`src/rtl/interboard_pkg.sv`:
```
// Shared definitions for the board-to-board link (RX deframer and TX framer).
// Optional feature macro: INTERBOARD_CHECKSUM_EN adds a fifth XOR checksum word to each frame.
package interboard_pkg;

  localparam int IB_WORD_W = 6;

`ifdef INTERBOARD_CHECKSUM_EN
  localparam int IB_NUM_WORDS = 5;
`else
  localparam int IB_NUM_WORDS = 4;
`endif

  // Word index must be able to hold IB_NUM_WORDS itself (value seen in DELIVER).
  localparam int IB_IDX_W = 3;

  // Message type codes carried in W0.
  localparam logic [3:0] MSG_NOP    = 4'h0;
  localparam logic [3:0] MSG_MOVE   = 4'h1;
  localparam logic [3:0] MSG_SELECT = 4'h2;
  localparam logic [3:0] MSG_PLACE  = 4'h3;
  localparam logic [3:0] MSG_CARD   = 4'h4;
  localparam logic [3:0] MSG_RST    = 4'hF;

  // Field positions inside the frame words.
  // W0 = {msg_type[3:0], move_dir, 1'b0}
  // W1 = {block_x[4:0], 1'b0}
  // W2 = {block_y[2:0], sel_len[2:0]}
  // W3 = card[5:0]
  localparam int IB_W0_MSG_LSB = 2;
  localparam int IB_W0_DIR_BIT = 1;
  localparam int IB_W1_X_LSB   = 1;
  localparam int IB_W2_Y_LSB   = 3;
  localparam int IB_W2_SEL_LSB = 0;
  localparam int IB_W3_CARD_LSB = 0;

  // Receive FSM encoding.
  typedef enum logic [2:0] {
    IB_ST_ARM      = 3'd0,
    IB_ST_IDLE     = 3'd1,
    IB_ST_LATCH    = 3'd2,
    IB_ST_WAIT_LOW = 3'd3,
    IB_ST_DELIVER  = 3'd4
  } ib_rx_state_e;

  // Integrity word appended when the checksum feature is built in.
  function automatic logic [IB_WORD_W-1:0] ib_checksum(
    input logic [IB_WORD_W-1:0] w0,
    input logic [IB_WORD_W-1:0] w1,
    input logic [IB_WORD_W-1:0] w2,
    input logic [IB_WORD_W-1:0] w3
  );
    return w0 ^ w1 ^ w2 ^ w3;
  endfunction

endpackage

```
`src/rtl/interboard_sync.sv`:
```
// Multi-stage level synchronizer for a single asynchronous handshake line.
// RST_VAL lets the user choose the value the chain shows while coming out of reset.
module interboard_sync #(
  parameter int   STAGES  = 2,
  parameter logic RST_VAL = 1'b0
) (
  input  logic clk,
  input  logic rst,
  input  logic d,
  output logic q
);

  logic [STAGES-1:0] sync_r;

  // Shift the asynchronous level through the metastability chain.
  always_ff @(posedge clk or negedge rst) begin
    if (!rst) begin
      sync_r <= {STAGES{RST_VAL}};
    end else begin
      sync_r <= {sync_r[STAGES-2:0], d};
    end
  end

  assign q = sync_r[STAGES-1];

endmodule

```
`src/rtl/interboard_rx_deframer.sv`:
```
// Receive side of the board-to-board link: 4-phase Request/Ack word handshake,
// frame reassembly and field decode with one-cycle delivery pulses.
// Optional feature macro: INTERBOARD_CHECKSUM_EN (5-word frame with XOR check word).
module interboard_rx_deframer
  import interboard_pkg::*;
#(
  parameter int SYNC_STAGES    = 2,
  parameter int TIMEOUT_CYCLES = 100000
) (
  input  logic       clk,
  input  logic       rst,
  input  logic       Request_in,
  input  logic [5:0] inter_data_in,
  output logic       Ack_out,
  output logic       interboard_en,
  output logic       interboard_rst,
  output logic [3:0] interboard_msg_type,
  output logic       interboard_move_dir,
  output logic [4:0] interboard_block_x,
  output logic [2:0] interboard_block_y,
  output logic [2:0] interboard_sel_len,
  output logic [5:0] interboard_card,
  output logic       rx_busy,
  output logic       rx_err
);

  localparam int SYNC_N = (SYNC_STAGES < 2) ? 2 : SYNC_STAGES;
  localparam int TMO_W  = $clog2(TIMEOUT_CYCLES + 1);
  localparam logic [TMO_W-1:0]    TMO_MAX  = TMO_W'(TIMEOUT_CYCLES);
  localparam logic [IB_IDX_W-1:0] IDX_LAST = IB_IDX_W'(IB_NUM_WORDS - 1);

  ib_rx_state_e state_r, state_nx;

  logic                 req_s;
  logic                 req_d_r;
  logic [TMO_W-1:0]     tmo_cnt_r;
  logic [IB_IDX_W-1:0]  idx_r, idx_nx;
  logic [IB_WORD_W-1:0] slot_r [IB_NUM_WORDS];
  logic                 slot_we_s;
  logic                 fields_we_s;
  logic                 csum_ok_s;

  logic ack_r, ack_nx;
  logic en_r, en_nx;
  logic rst_pulse_r, rst_pulse_nx;
  logic err_r, err_nx;
  logic busy_r, busy_nx;

  logic [3:0] msg_type_r;
  logic       move_dir_r;
  logic [4:0] block_x_r;
  logic [2:0] block_y_r;
  logic [2:0] sel_len_r;
  logic [5:0] card_r;

  // Padding bits of W0/W1 carry no information.
  logic unused_pad_s;
  assign unused_pad_s = slot_r[0][0] ^ slot_r[1][0];

  // Request_in synchronizer; preset high so ARM waits for a genuinely low Request.
  interboard_sync #(
    .STAGES  (SYNC_N),
    .RST_VAL (1'b1)
  ) u_req_sync (
    .clk (clk),
    .rst (rst),
    .d   (Request_in),
    .q   (req_s)
  );

`ifdef INTERBOARD_CHECKSUM_EN
  assign csum_ok_s = (ib_checksum(slot_r[0], slot_r[1], slot_r[2], slot_r[3]) == slot_r[4]);
`else
  assign csum_ok_s = 1'b1;
`endif

  // Idle-gap counter: cleared on every req_s edge, saturating at TIMEOUT_CYCLES.
  always_ff @(posedge clk or negedge rst) begin
    if (!rst) begin
      req_d_r   <= 1'b1;
      tmo_cnt_r <= '0;
    end else begin
      req_d_r <= req_s;
      if (req_s != req_d_r) begin
        tmo_cnt_r <= '0;
      end else if (tmo_cnt_r != TMO_MAX) begin
        tmo_cnt_r <= tmo_cnt_r + {{(TMO_W-1){1'b0}}, 1'b1};
      end else begin
        tmo_cnt_r <= tmo_cnt_r;
      end
    end
  end

  // Next-state, word index, handshake and pulse decisions.
  always_comb begin
    state_nx     = state_r;
    idx_nx       = idx_r;
    ack_nx       = ack_r;
    en_nx        = 1'b0;
    rst_pulse_nx = 1'b0;
    err_nx       = 1'b0;
    slot_we_s    = 1'b0;
    fields_we_s  = 1'b0;
    case (state_r)
      IB_ST_ARM: begin
        if (!req_s) begin
          state_nx = IB_ST_IDLE;
        end else begin
          state_nx = IB_ST_ARM;
        end
      end
      IB_ST_IDLE: begin
        // A new word wins over a coincident timeout.
        if (req_s) begin
          state_nx = IB_ST_LATCH;
        end else if ((idx_r != {IB_IDX_W{1'b0}}) && (tmo_cnt_r == TMO_MAX)) begin
          err_nx = 1'b1;
          idx_nx = {IB_IDX_W{1'b0}};
        end else begin
          state_nx = IB_ST_IDLE;
        end
      end
      IB_ST_LATCH: begin
        slot_we_s = 1'b1;
        ack_nx    = 1'b1;
        state_nx  = IB_ST_WAIT_LOW;
      end
      IB_ST_WAIT_LOW: begin
        if (!req_s) begin
          ack_nx = 1'b0;
          idx_nx = idx_r + {{(IB_IDX_W-1){1'b0}}, 1'b1};
          if (idx_r == IDX_LAST) begin
            state_nx = IB_ST_DELIVER;
          end else begin
            state_nx = IB_ST_IDLE;
          end
        end else begin
          state_nx = IB_ST_WAIT_LOW;
        end
      end
      IB_ST_DELIVER: begin
        idx_nx   = {IB_IDX_W{1'b0}};
        state_nx = IB_ST_IDLE;
        if (csum_ok_s) begin
          fields_we_s = 1'b1;
          if (slot_r[0][IB_W0_MSG_LSB +: 4] == MSG_RST) begin
            rst_pulse_nx = 1'b1;
          end else begin
            en_nx = 1'b1;
          end
        end else begin
          err_nx = 1'b1;
        end
      end
      default: begin
        state_nx = IB_ST_ARM;
        idx_nx   = {IB_IDX_W{1'b0}};
        ack_nx   = 1'b0;
      end
    endcase
    busy_nx = (idx_nx != {IB_IDX_W{1'b0}}) ||
              (state_nx == IB_ST_LATCH) ||
              (state_nx == IB_ST_WAIT_LOW) ||
              (state_nx == IB_ST_DELIVER);
  end

  // FSM state, handshake and status registers.
  always_ff @(posedge clk or negedge rst) begin
    if (!rst) begin
      state_r     <= IB_ST_ARM;
      idx_r       <= {IB_IDX_W{1'b0}};
      ack_r       <= 1'b0;
      en_r        <= 1'b0;
      rst_pulse_r <= 1'b0;
      err_r       <= 1'b0;
      busy_r      <= 1'b0;
    end else begin
      state_r     <= state_nx;
      idx_r       <= idx_nx;
      ack_r       <= ack_nx;
      en_r        <= en_nx;
      rst_pulse_r <= rst_pulse_nx;
      err_r       <= err_nx;
      busy_r      <= busy_nx;
    end
  end

  // Word slots; data is sampled only in LATCH, when the peer holds it stable.
  always_ff @(posedge clk or negedge rst) begin
    if (!rst) begin
      for (int i = 0; i < IB_NUM_WORDS; i++) begin
        slot_r[i] <= {IB_WORD_W{1'b0}};
      end
    end else begin
      for (int i = 0; i < IB_NUM_WORDS; i++) begin
        if (slot_we_s && (idx_r == IB_IDX_W'(i))) begin
          slot_r[i] <= inter_data_in;
        end else begin
          slot_r[i] <= slot_r[i];
        end
      end
    end
  end

  // Decoded fields, updated only on an accepted frame and held otherwise.
  always_ff @(posedge clk or negedge rst) begin
    if (!rst) begin
      msg_type_r <= 4'h0;
      move_dir_r <= 1'b0;
      block_x_r  <= 5'h00;
      block_y_r  <= 3'h0;
      sel_len_r  <= 3'h0;
      card_r     <= 6'h00;
    end else if (fields_we_s) begin
      msg_type_r <= slot_r[0][IB_W0_MSG_LSB +: 4];
      move_dir_r <= slot_r[0][IB_W0_DIR_BIT];
      block_x_r  <= slot_r[1][IB_W1_X_LSB +: 5];
      block_y_r  <= slot_r[2][IB_W2_Y_LSB +: 3];
      sel_len_r  <= slot_r[2][IB_W2_SEL_LSB +: 3];
      card_r     <= slot_r[3][IB_W3_CARD_LSB +: 6];
    end else begin
      msg_type_r <= msg_type_r;
      move_dir_r <= move_dir_r;
      block_x_r  <= block_x_r;
      block_y_r  <= block_y_r;
      sel_len_r  <= sel_len_r;
      card_r     <= card_r;
    end
  end

  assign Ack_out             = ack_r;
  assign interboard_en       = en_r;
  assign interboard_rst      = rst_pulse_r;
  assign interboard_msg_type = msg_type_r;
  assign interboard_move_dir = move_dir_r;
  assign interboard_block_x  = block_x_r;
  assign interboard_block_y  = block_y_r;
  assign interboard_sel_len  = sel_len_r;
  assign interboard_card     = card_r;
  assign rx_busy             = busy_r;
  assign rx_err              = err_r;

endmodule

```
`config.mk`:
```
export PLATFORM = ihp-sg13g2
export DESIGN_NAME = interboard_rx_deframer
export DESIGN_NICKNAME = d
export VERILOG_FILES = /design/src/rtl/interboard_pkg.sv /design/src/rtl/interboard_sync.sv /design/src/rtl/interboard_rx_deframer.sv
export SDC_FILE = /design/constraint.sdc
export NUM_CORES = 1
export LEC_CHECK = 0
export BUFFER_PORTS_ARGS = -buffer_cell sg13g2_buf_1
export CORE_MARGIN = 24
export CORE_UTILIZATION = 40
export CTS_CLUSTER_DIAMETER = 80
export DETAILED_ROUTE_END_ITERATION = 16
export PLACE_DENSITY = 0.67
export SYNTH_ARGS = -nofsm -noshare
export SYNTH_HDL_FRONTEND = slang
export SYNTH_SLANG_ARGS = --single-unit
```
`constraint.sdc`:
```
create_clock -name clk -period 2.2 [get_ports clk]
set_clock_uncertainty 0.15 [all_clocks]
set_input_delay 0.22 -clock clk [delete_from_list [all_inputs] [get_ports clk]]
set_output_delay 0.22 -clock clk [all_outputs]
set_load 0.02 [all_outputs]
```
==> out/results.ini, run 1 <==
[synth]
netlist_instances=261
synthTopCellsByCount=75 x dfrbpq_1, 44 x mux2_1, 20 x nor2_1, 15 x nand2_1, 11 x xor2_1
synth_top_area_cell=dfrbpq_1
synth_seq_cells=75
netlist_top_cells_area=dfrbpq_1 63%, mux2_1 14%, xor2_1 2.7%
synth_top_area_share_pct=62.8
synth_area_um2=5850
synth_fp_nets=270
synth_most_common_cell=dfrbpq_1
avgSynthCellArea_um2=22.4
yosysWarnings=1
ys_types=30
synthFlopType=dfrbpq_1
synth_sequential_area_ratio_pct=62.8

[global_routing]
metal2_usage_pct=11.1
grt_pass1_wl_um=14600
overflow=0
metal3_usage_pct=7.52
grtUsageTotal_pct=4.56
gr-usage-metal4_pct=0
grt_max_degree=17
antenna_found_initial=0
grt_pass1_vias=2276
busiest_layer=Metal2

[place]
hpwl_um=6820
routabilityCongestion=0.509
io_buffers=35

[route]
drcViolationCount=0
routed_wl_um=8920
vias=2085
first_pass_iters=4
ant_nets=0
vias_per_cell=6.19
wl_per_cell_um=26.5
drt_iter0_markers=139

[timing]
slew_headroom_pct=83.4
rsz0062_at_grt=false
max_freq_mhz=705
drv_fanout=1
setup_viol=0
tightest_slew_ns=0.416
hold_violations=0
tns_ns=0
period_needed_ns=1.42
slew_violations=0
post-route-period-util_pct=64.4

[critical_path]
required_ns=2.26
end_kind=register
crit_arrival_ns=1.48
crit_fanout=8
setup.worst_path.start_class=register
critPathKind=register to register

[clock_network]
clock_latency_ns=0.33
htree_num_levels=4
clock_sinks=75
cts_root_buf=buf_4
numCtsBuffers=17
clk_path_buf_depth=2
clkTransAtPathRegs_ns=0.03
tritoncts=built
cts_setup_buffers=0

[outcome]
violations=max-fanout violations
status=finished, violations left

[worst_hold_path]
hold_path_class=register to register

[finish]
diodes=0
layout-drive-gt1-share_pct=7.12
syn_to_final_growth_pct=14.6
fin_nets=343

[floorplan]
taps=0
die_w_um=169
rows=31
core_area_um2=14200
die_area_um2=28500
initial_utilization_pct=41.3
pin_count=36
fp.dieH_um=169

[power_and_ir_drop]
power_leakage_nw=506
powerDensity_nw_per_um2=595
fin_total_pwr_w=0.00399
peakVddDrop_mv=19.9

[flow_run]
max-cap-violations=0

## cells in the final DEF, fill, tap and decap left out, drive strengths merged
cell / count
nor2: 22
mux2: 44
nor3: 5
nand4: 8
and4: 1
o21ai: 4
xnor2: 6
and2: 3
buf: 76
xor2: 11
dfrbpq: 75
a22oi: 2
nor2b: 4
a221oi: 1
inv: 15
and3: 1
nand2: 15
nand3: 10
nor4: 6
dlygate4sd3: 7
or2: 2
a21oi: 9
or4: 2
or3: 1
nand2b: 7
## final timing paths
path                                                     start                           endpoint  slack [ns]  cells past startpoint
worst max-delay path                      state_r[2]$_DFF_PN0_              slot_r[6]$_DFFE_PN0P_        0.78                      4
worst min-delay path            u_req_sync.sync_r[0]$_DFF_PN1_     u_req_sync.sync_r[1]$_DFF_PN1_        0.05                      0
worst max register to register            state_r[2]$_DFF_PN0_              slot_r[6]$_DFFE_PN0P_        0.78                      4
worst min register to register  u_req_sync.sync_r[0]$_DFF_PN1_     u_req_sync.sync_r[1]$_DFF_PN1_        0.05                      0
max in group asynchronous                                  rst     interboard_card[0]$_DFFE_PN0P_        1.30                      3
min in group asynchronous                                  rst  interboard_sel_len[2]$_DFFE_PN0P_        0.09                      1
## cell type report
type | instances | area, µm²
inverter | 10 | 54.4
clock buffer | 17 | 392
timing repair buffer | 66 | 543
fill | 789 | 7460
sequential | 75 | 3670
multi-input combinational | 164 | 2020
clock inverter | 5 | 27.2
## sequential cells by signal, indices dropped and copies added, names as in the netlist
name and cells:
state_r 3, rx_err 1, interboard_block_y 3, slot_r 22, idx_r 3, tmo_cnt_r 17
interboard_card 6, u_req_sync.sync_r 2, rx_busy 1, interboard_sel_len 3, interboard_block_x 5, Ack_out 1
req_d_r 1, interboard_rst 1, interboard_move_dir 1, interboard_en 1, interboard_msg_type 4
## critical path: stages (launching register included)
cell and delay, ns:
dfrbpq_1 0.23, nand2b_1 0.14, nand2b_1 0.18, nor4_2 0.36, mux2_1 0.24
## routing by layer
| layer | vias to the layer above | wire length (µm) |
|---|---|---|
| Metal4 | 0 | 149 |
| Metal1 | 1116 | - |
| Metal2 | 930 | 4720 |
| Metal3 | 39 | 4040 |
| Metal5 | - | 0 |
## stage by stage
stage	hold WS, ns	setup WS (ns)	instance area [µm²]	util (%)	cells
after floorplan	0.0336	0.962	5850	-	261
after global placement	0.0377	0.841	6180	43.6	308
after detailed placement	0.0376	0.779	6180	43.6	308
after CTS	0.0470	0.756	6710	47.3	337
after global routing	0.0538	0.647	6710	47.3	337
final	0.0454	0.782	6710	47.3	337
## report_power, final
part / switching, W / total [W] / internal [W]
clock: 0.000349 / 0.000903 / 0.000554
sequential: 0.000144 / 0.00249 / 0.00234
combinational: 0.000311 / 0.000607 / 0.000296
## logic make-up after synthesis
logic type	synth area share (%)
multiplexers	13.6
XOR/XNOR	4.22
flip-flops	62.8
AO/OA/AOI/OAI	2.63
buffers and inverters	2.73
AND/OR/NAND/NOR	14.0
## repair_timing
action / CTS / global route
hold endpoints to repair: 23 / 0
gates resized for setup: 0 / 0
hold buffers: 7 / 0
Note: power is estimated with default switching activity, not from simulation.
==> inputs of run 2 (changes only) <==
==> constraint.sdc (replaced) <==
create_clock -name clk -period 1.5 [get_ports clk]
set_clock_uncertainty 0.15 [all_clocks]
set_input_delay 0.15 -clock clk [delete_from_list [all_inputs] [get_ports clk]]
set_output_delay 0.15 -clock clk [all_outputs]
set_load 0.02 [all_outputs]
==> run 2 against run 1 <==
  * The flow still finishes with violations (max-fanout violations)
  * Critical path depth increased by 1
  * Total power rose by 47%
  * Combinational power is 46% higher
  * Core utilization rose by 0.84 points
  * Flip-flop and latch count is the same
  * Global-route usage shrank 0.083 points
  * Non-clock buffer count increased by 10
  * Sequential share of layout area fell by 0.96 points
  * Worst setup slack got worse by 0.65 ns
  * Routed wire length grew 0.33%
  * Worst hold slack lost 0.022 ns
  * Cell area increased by 1.8%
  * Critical endpoint is now tmo_cnt_r[13]$_DFFE_PN0P_
  * Largest power group unchanged
  * Highest routed layer unchanged
==> out/results.ini, run 2 (synthesized netlist as in run 1, its figures left out) <==
[route]
drt_iter0_markers=119
vias_per_cell=6.04
ant_nets=0
wl_per_cell_um=25.8
vias=2095
drcViolationCount=0
first_pass_iters=4
routed_wl_um=8940

[global_routing]
antenna_found_initial=0
grt_pass1_vias=2325
grt_pass1_wl_um=14500
busiest_layer=Metal2
metal3_usage_pct=7.70
metal2_usage_pct=10.5
grtUsageTotal_pct=4.47
gr-usage-metal4_pct=0
overflow=0
grt_max_degree=17

[floorplan]
initial_utilization_pct=41.3
die_w_um=169
fp.dieH_um=169
pin_count=36
core_area_um2=14200
taps=0
die_area_um2=28500
rows=31

[critical_path]
slowest_stage=dfrbpq_1
crit_fanout=6
cpPeakStageDelay_ns=0.24
path_cells=nand4_1, nor3_2, nand4_1, xor2_1, nor2_2
critPathKind=register to register
end_kind=register
cp_common_cell=nand4_1
setup.worst_path.start_class=register
required_ns=1.56
crit_arrival_ns=1.43

[power_and_ir_drop]
clkPwrFrac_pct=22.6
peakVddDrop_mv=15.1
fin_total_pwr_w=0.00588
switching_power_w=0.00118
power_leakage_nw=498
powerDensity_nw_per_um2=861
p_seq_share_pct=62.3
cell_internal_pwr_w=0.00469
p_sw_share_pct=20.2
comb_power_share_pct=15.1

[finish]
largest_reg_flops=22
diodes=0
layout-drive-gt1-share_pct=9.80
syn_to_final_growth_pct=16.7
max_flop_register=slot_r
post-route-util_pct=48.2
multi_input_area_um2=2020
fin_nets=353
final_common_cell=dfrbpq_1
fin_area_um2=6830
seq_area_um2=3670
layout_common_cells=75 x dfrbpq_1, 59 x buf_1, 44 x mux2_1
nFillCells=806

[clock_network]
cts-resized-gates=0
htree_num_levels=4
clk_path_buf_depth=2
numCtsBuffers=17
cts_root_buf=buf_4
clock_latency_ns=0.33
tritoncts=built
clock_sinks=75
clkTransAtPathRegs_ns=0.03

[outcome]
status=finished, violations left
violations=max-fanout violations

[worst_hold_path]
hold_path_class=input pin to asynchronous set/reset pin

[place]
place_area_um2=6280
dp_slack_ns=0.0897
routabilityCongestion=0.510
io_buffers=35
hpwl_um=6830

[timing]
slew_headroom_pct=87.2
tns_ns=0
post-route-period-util_pct=91.2
hold_violations=0
setup_viol=0
slew_violations=0
tightest_slew_ns=0.321
fin_ws_ns=0.133
drv_fanout=1
rsz0062_at_grt=false
max_freq_mhz=731
period_needed_ns=1.37

[flow_run]
max-cap-violations=0

## run 2: critical path: cells and delay by family, from the launching register on
kind,cells,cell delay (ns)
xor gates and xnor gates,1,0.14
and+or+nand+nor,4,0.71
DFF,1,0.24
## run 2: layout make-up
class | count | share of cell area, %
flip-flops and latches | 75 | 53.8
multi-input cells | 164 | 29.6
repair buffers | 76 | 9.70
clock buffers | 17 | 5.74
inverters | 10 | 0.797
clock inverters | 5 | 0.399
## run 2: layer usage
layer / share of wire (%) / wire length (µm)
Metal2: 53 / 4730
Metal3: 47 / 4170
Metal4: 0.53 / 47
Metal5: 0 / 0
## run 2: stage by stage
stage / hold slack (ns) / cells
floorplan: 0.0336 / 261
detailed placement: 0.0356 / 316
CTS: 0.0458 / 345
finish: 0.0233 / 347
global route: 0.0435 / 347
global placement: 0.0354 / 313
## run 2: power groups by stage
stage / Sequential, W / Combinational [W] / Clock (W)
global route: 0.00371 / 0.000983 / 0.00144
floorplan: 0.00367 / 0.000609 / 0
global placement: 0.00369 / 0.000873 / 0
CTS: 0.00367 / 0.000898 / 0.00136
detailed placement: 0.00370 / 0.000881 / 0
finish: 0.00366 / 0.000888 / 0.00133
## run 2: what timing repair did
item / in CTS / in global routing
hold buffers: 7 / 0
hold endpoints to repair: 23 / 0
setup endpoints to repair: 0 / 8
setup buffers: 0 / 2
## run 2: path summary, 6_finish.rpt
check | to | start | slack (ns) | cells after the start
max | tmo_cnt_r[13]$_DFFE_PN0P_ | tmo_cnt_r[0]$_DFFE_PN0P_ | 0.13 | 5
min | tmo_cnt_r[12]$_DFFE_PN0P_ | rst | 0.02 | 2
max reg2reg | tmo_cnt_r[13]$_DFFE_PN0P_ | tmo_cnt_r[0]$_DFFE_PN0P_ | 0.13 | 5
min reg2reg | u_req_sync.sync_r[1]$_DFF_PN1_ | u_req_sync.sync_r[0]$_DFF_PN1_ | 0.05 | 0
max in group asynchronous | interboard_msg_type[1]$_DFFE_PN0P_ | rst | 0.73 | 4
min in group clk | u_req_sync.sync_r[1]$_DFF_PN1_ | u_req_sync.sync_r[0]$_DFF_PN1_ | 0.05 | 0
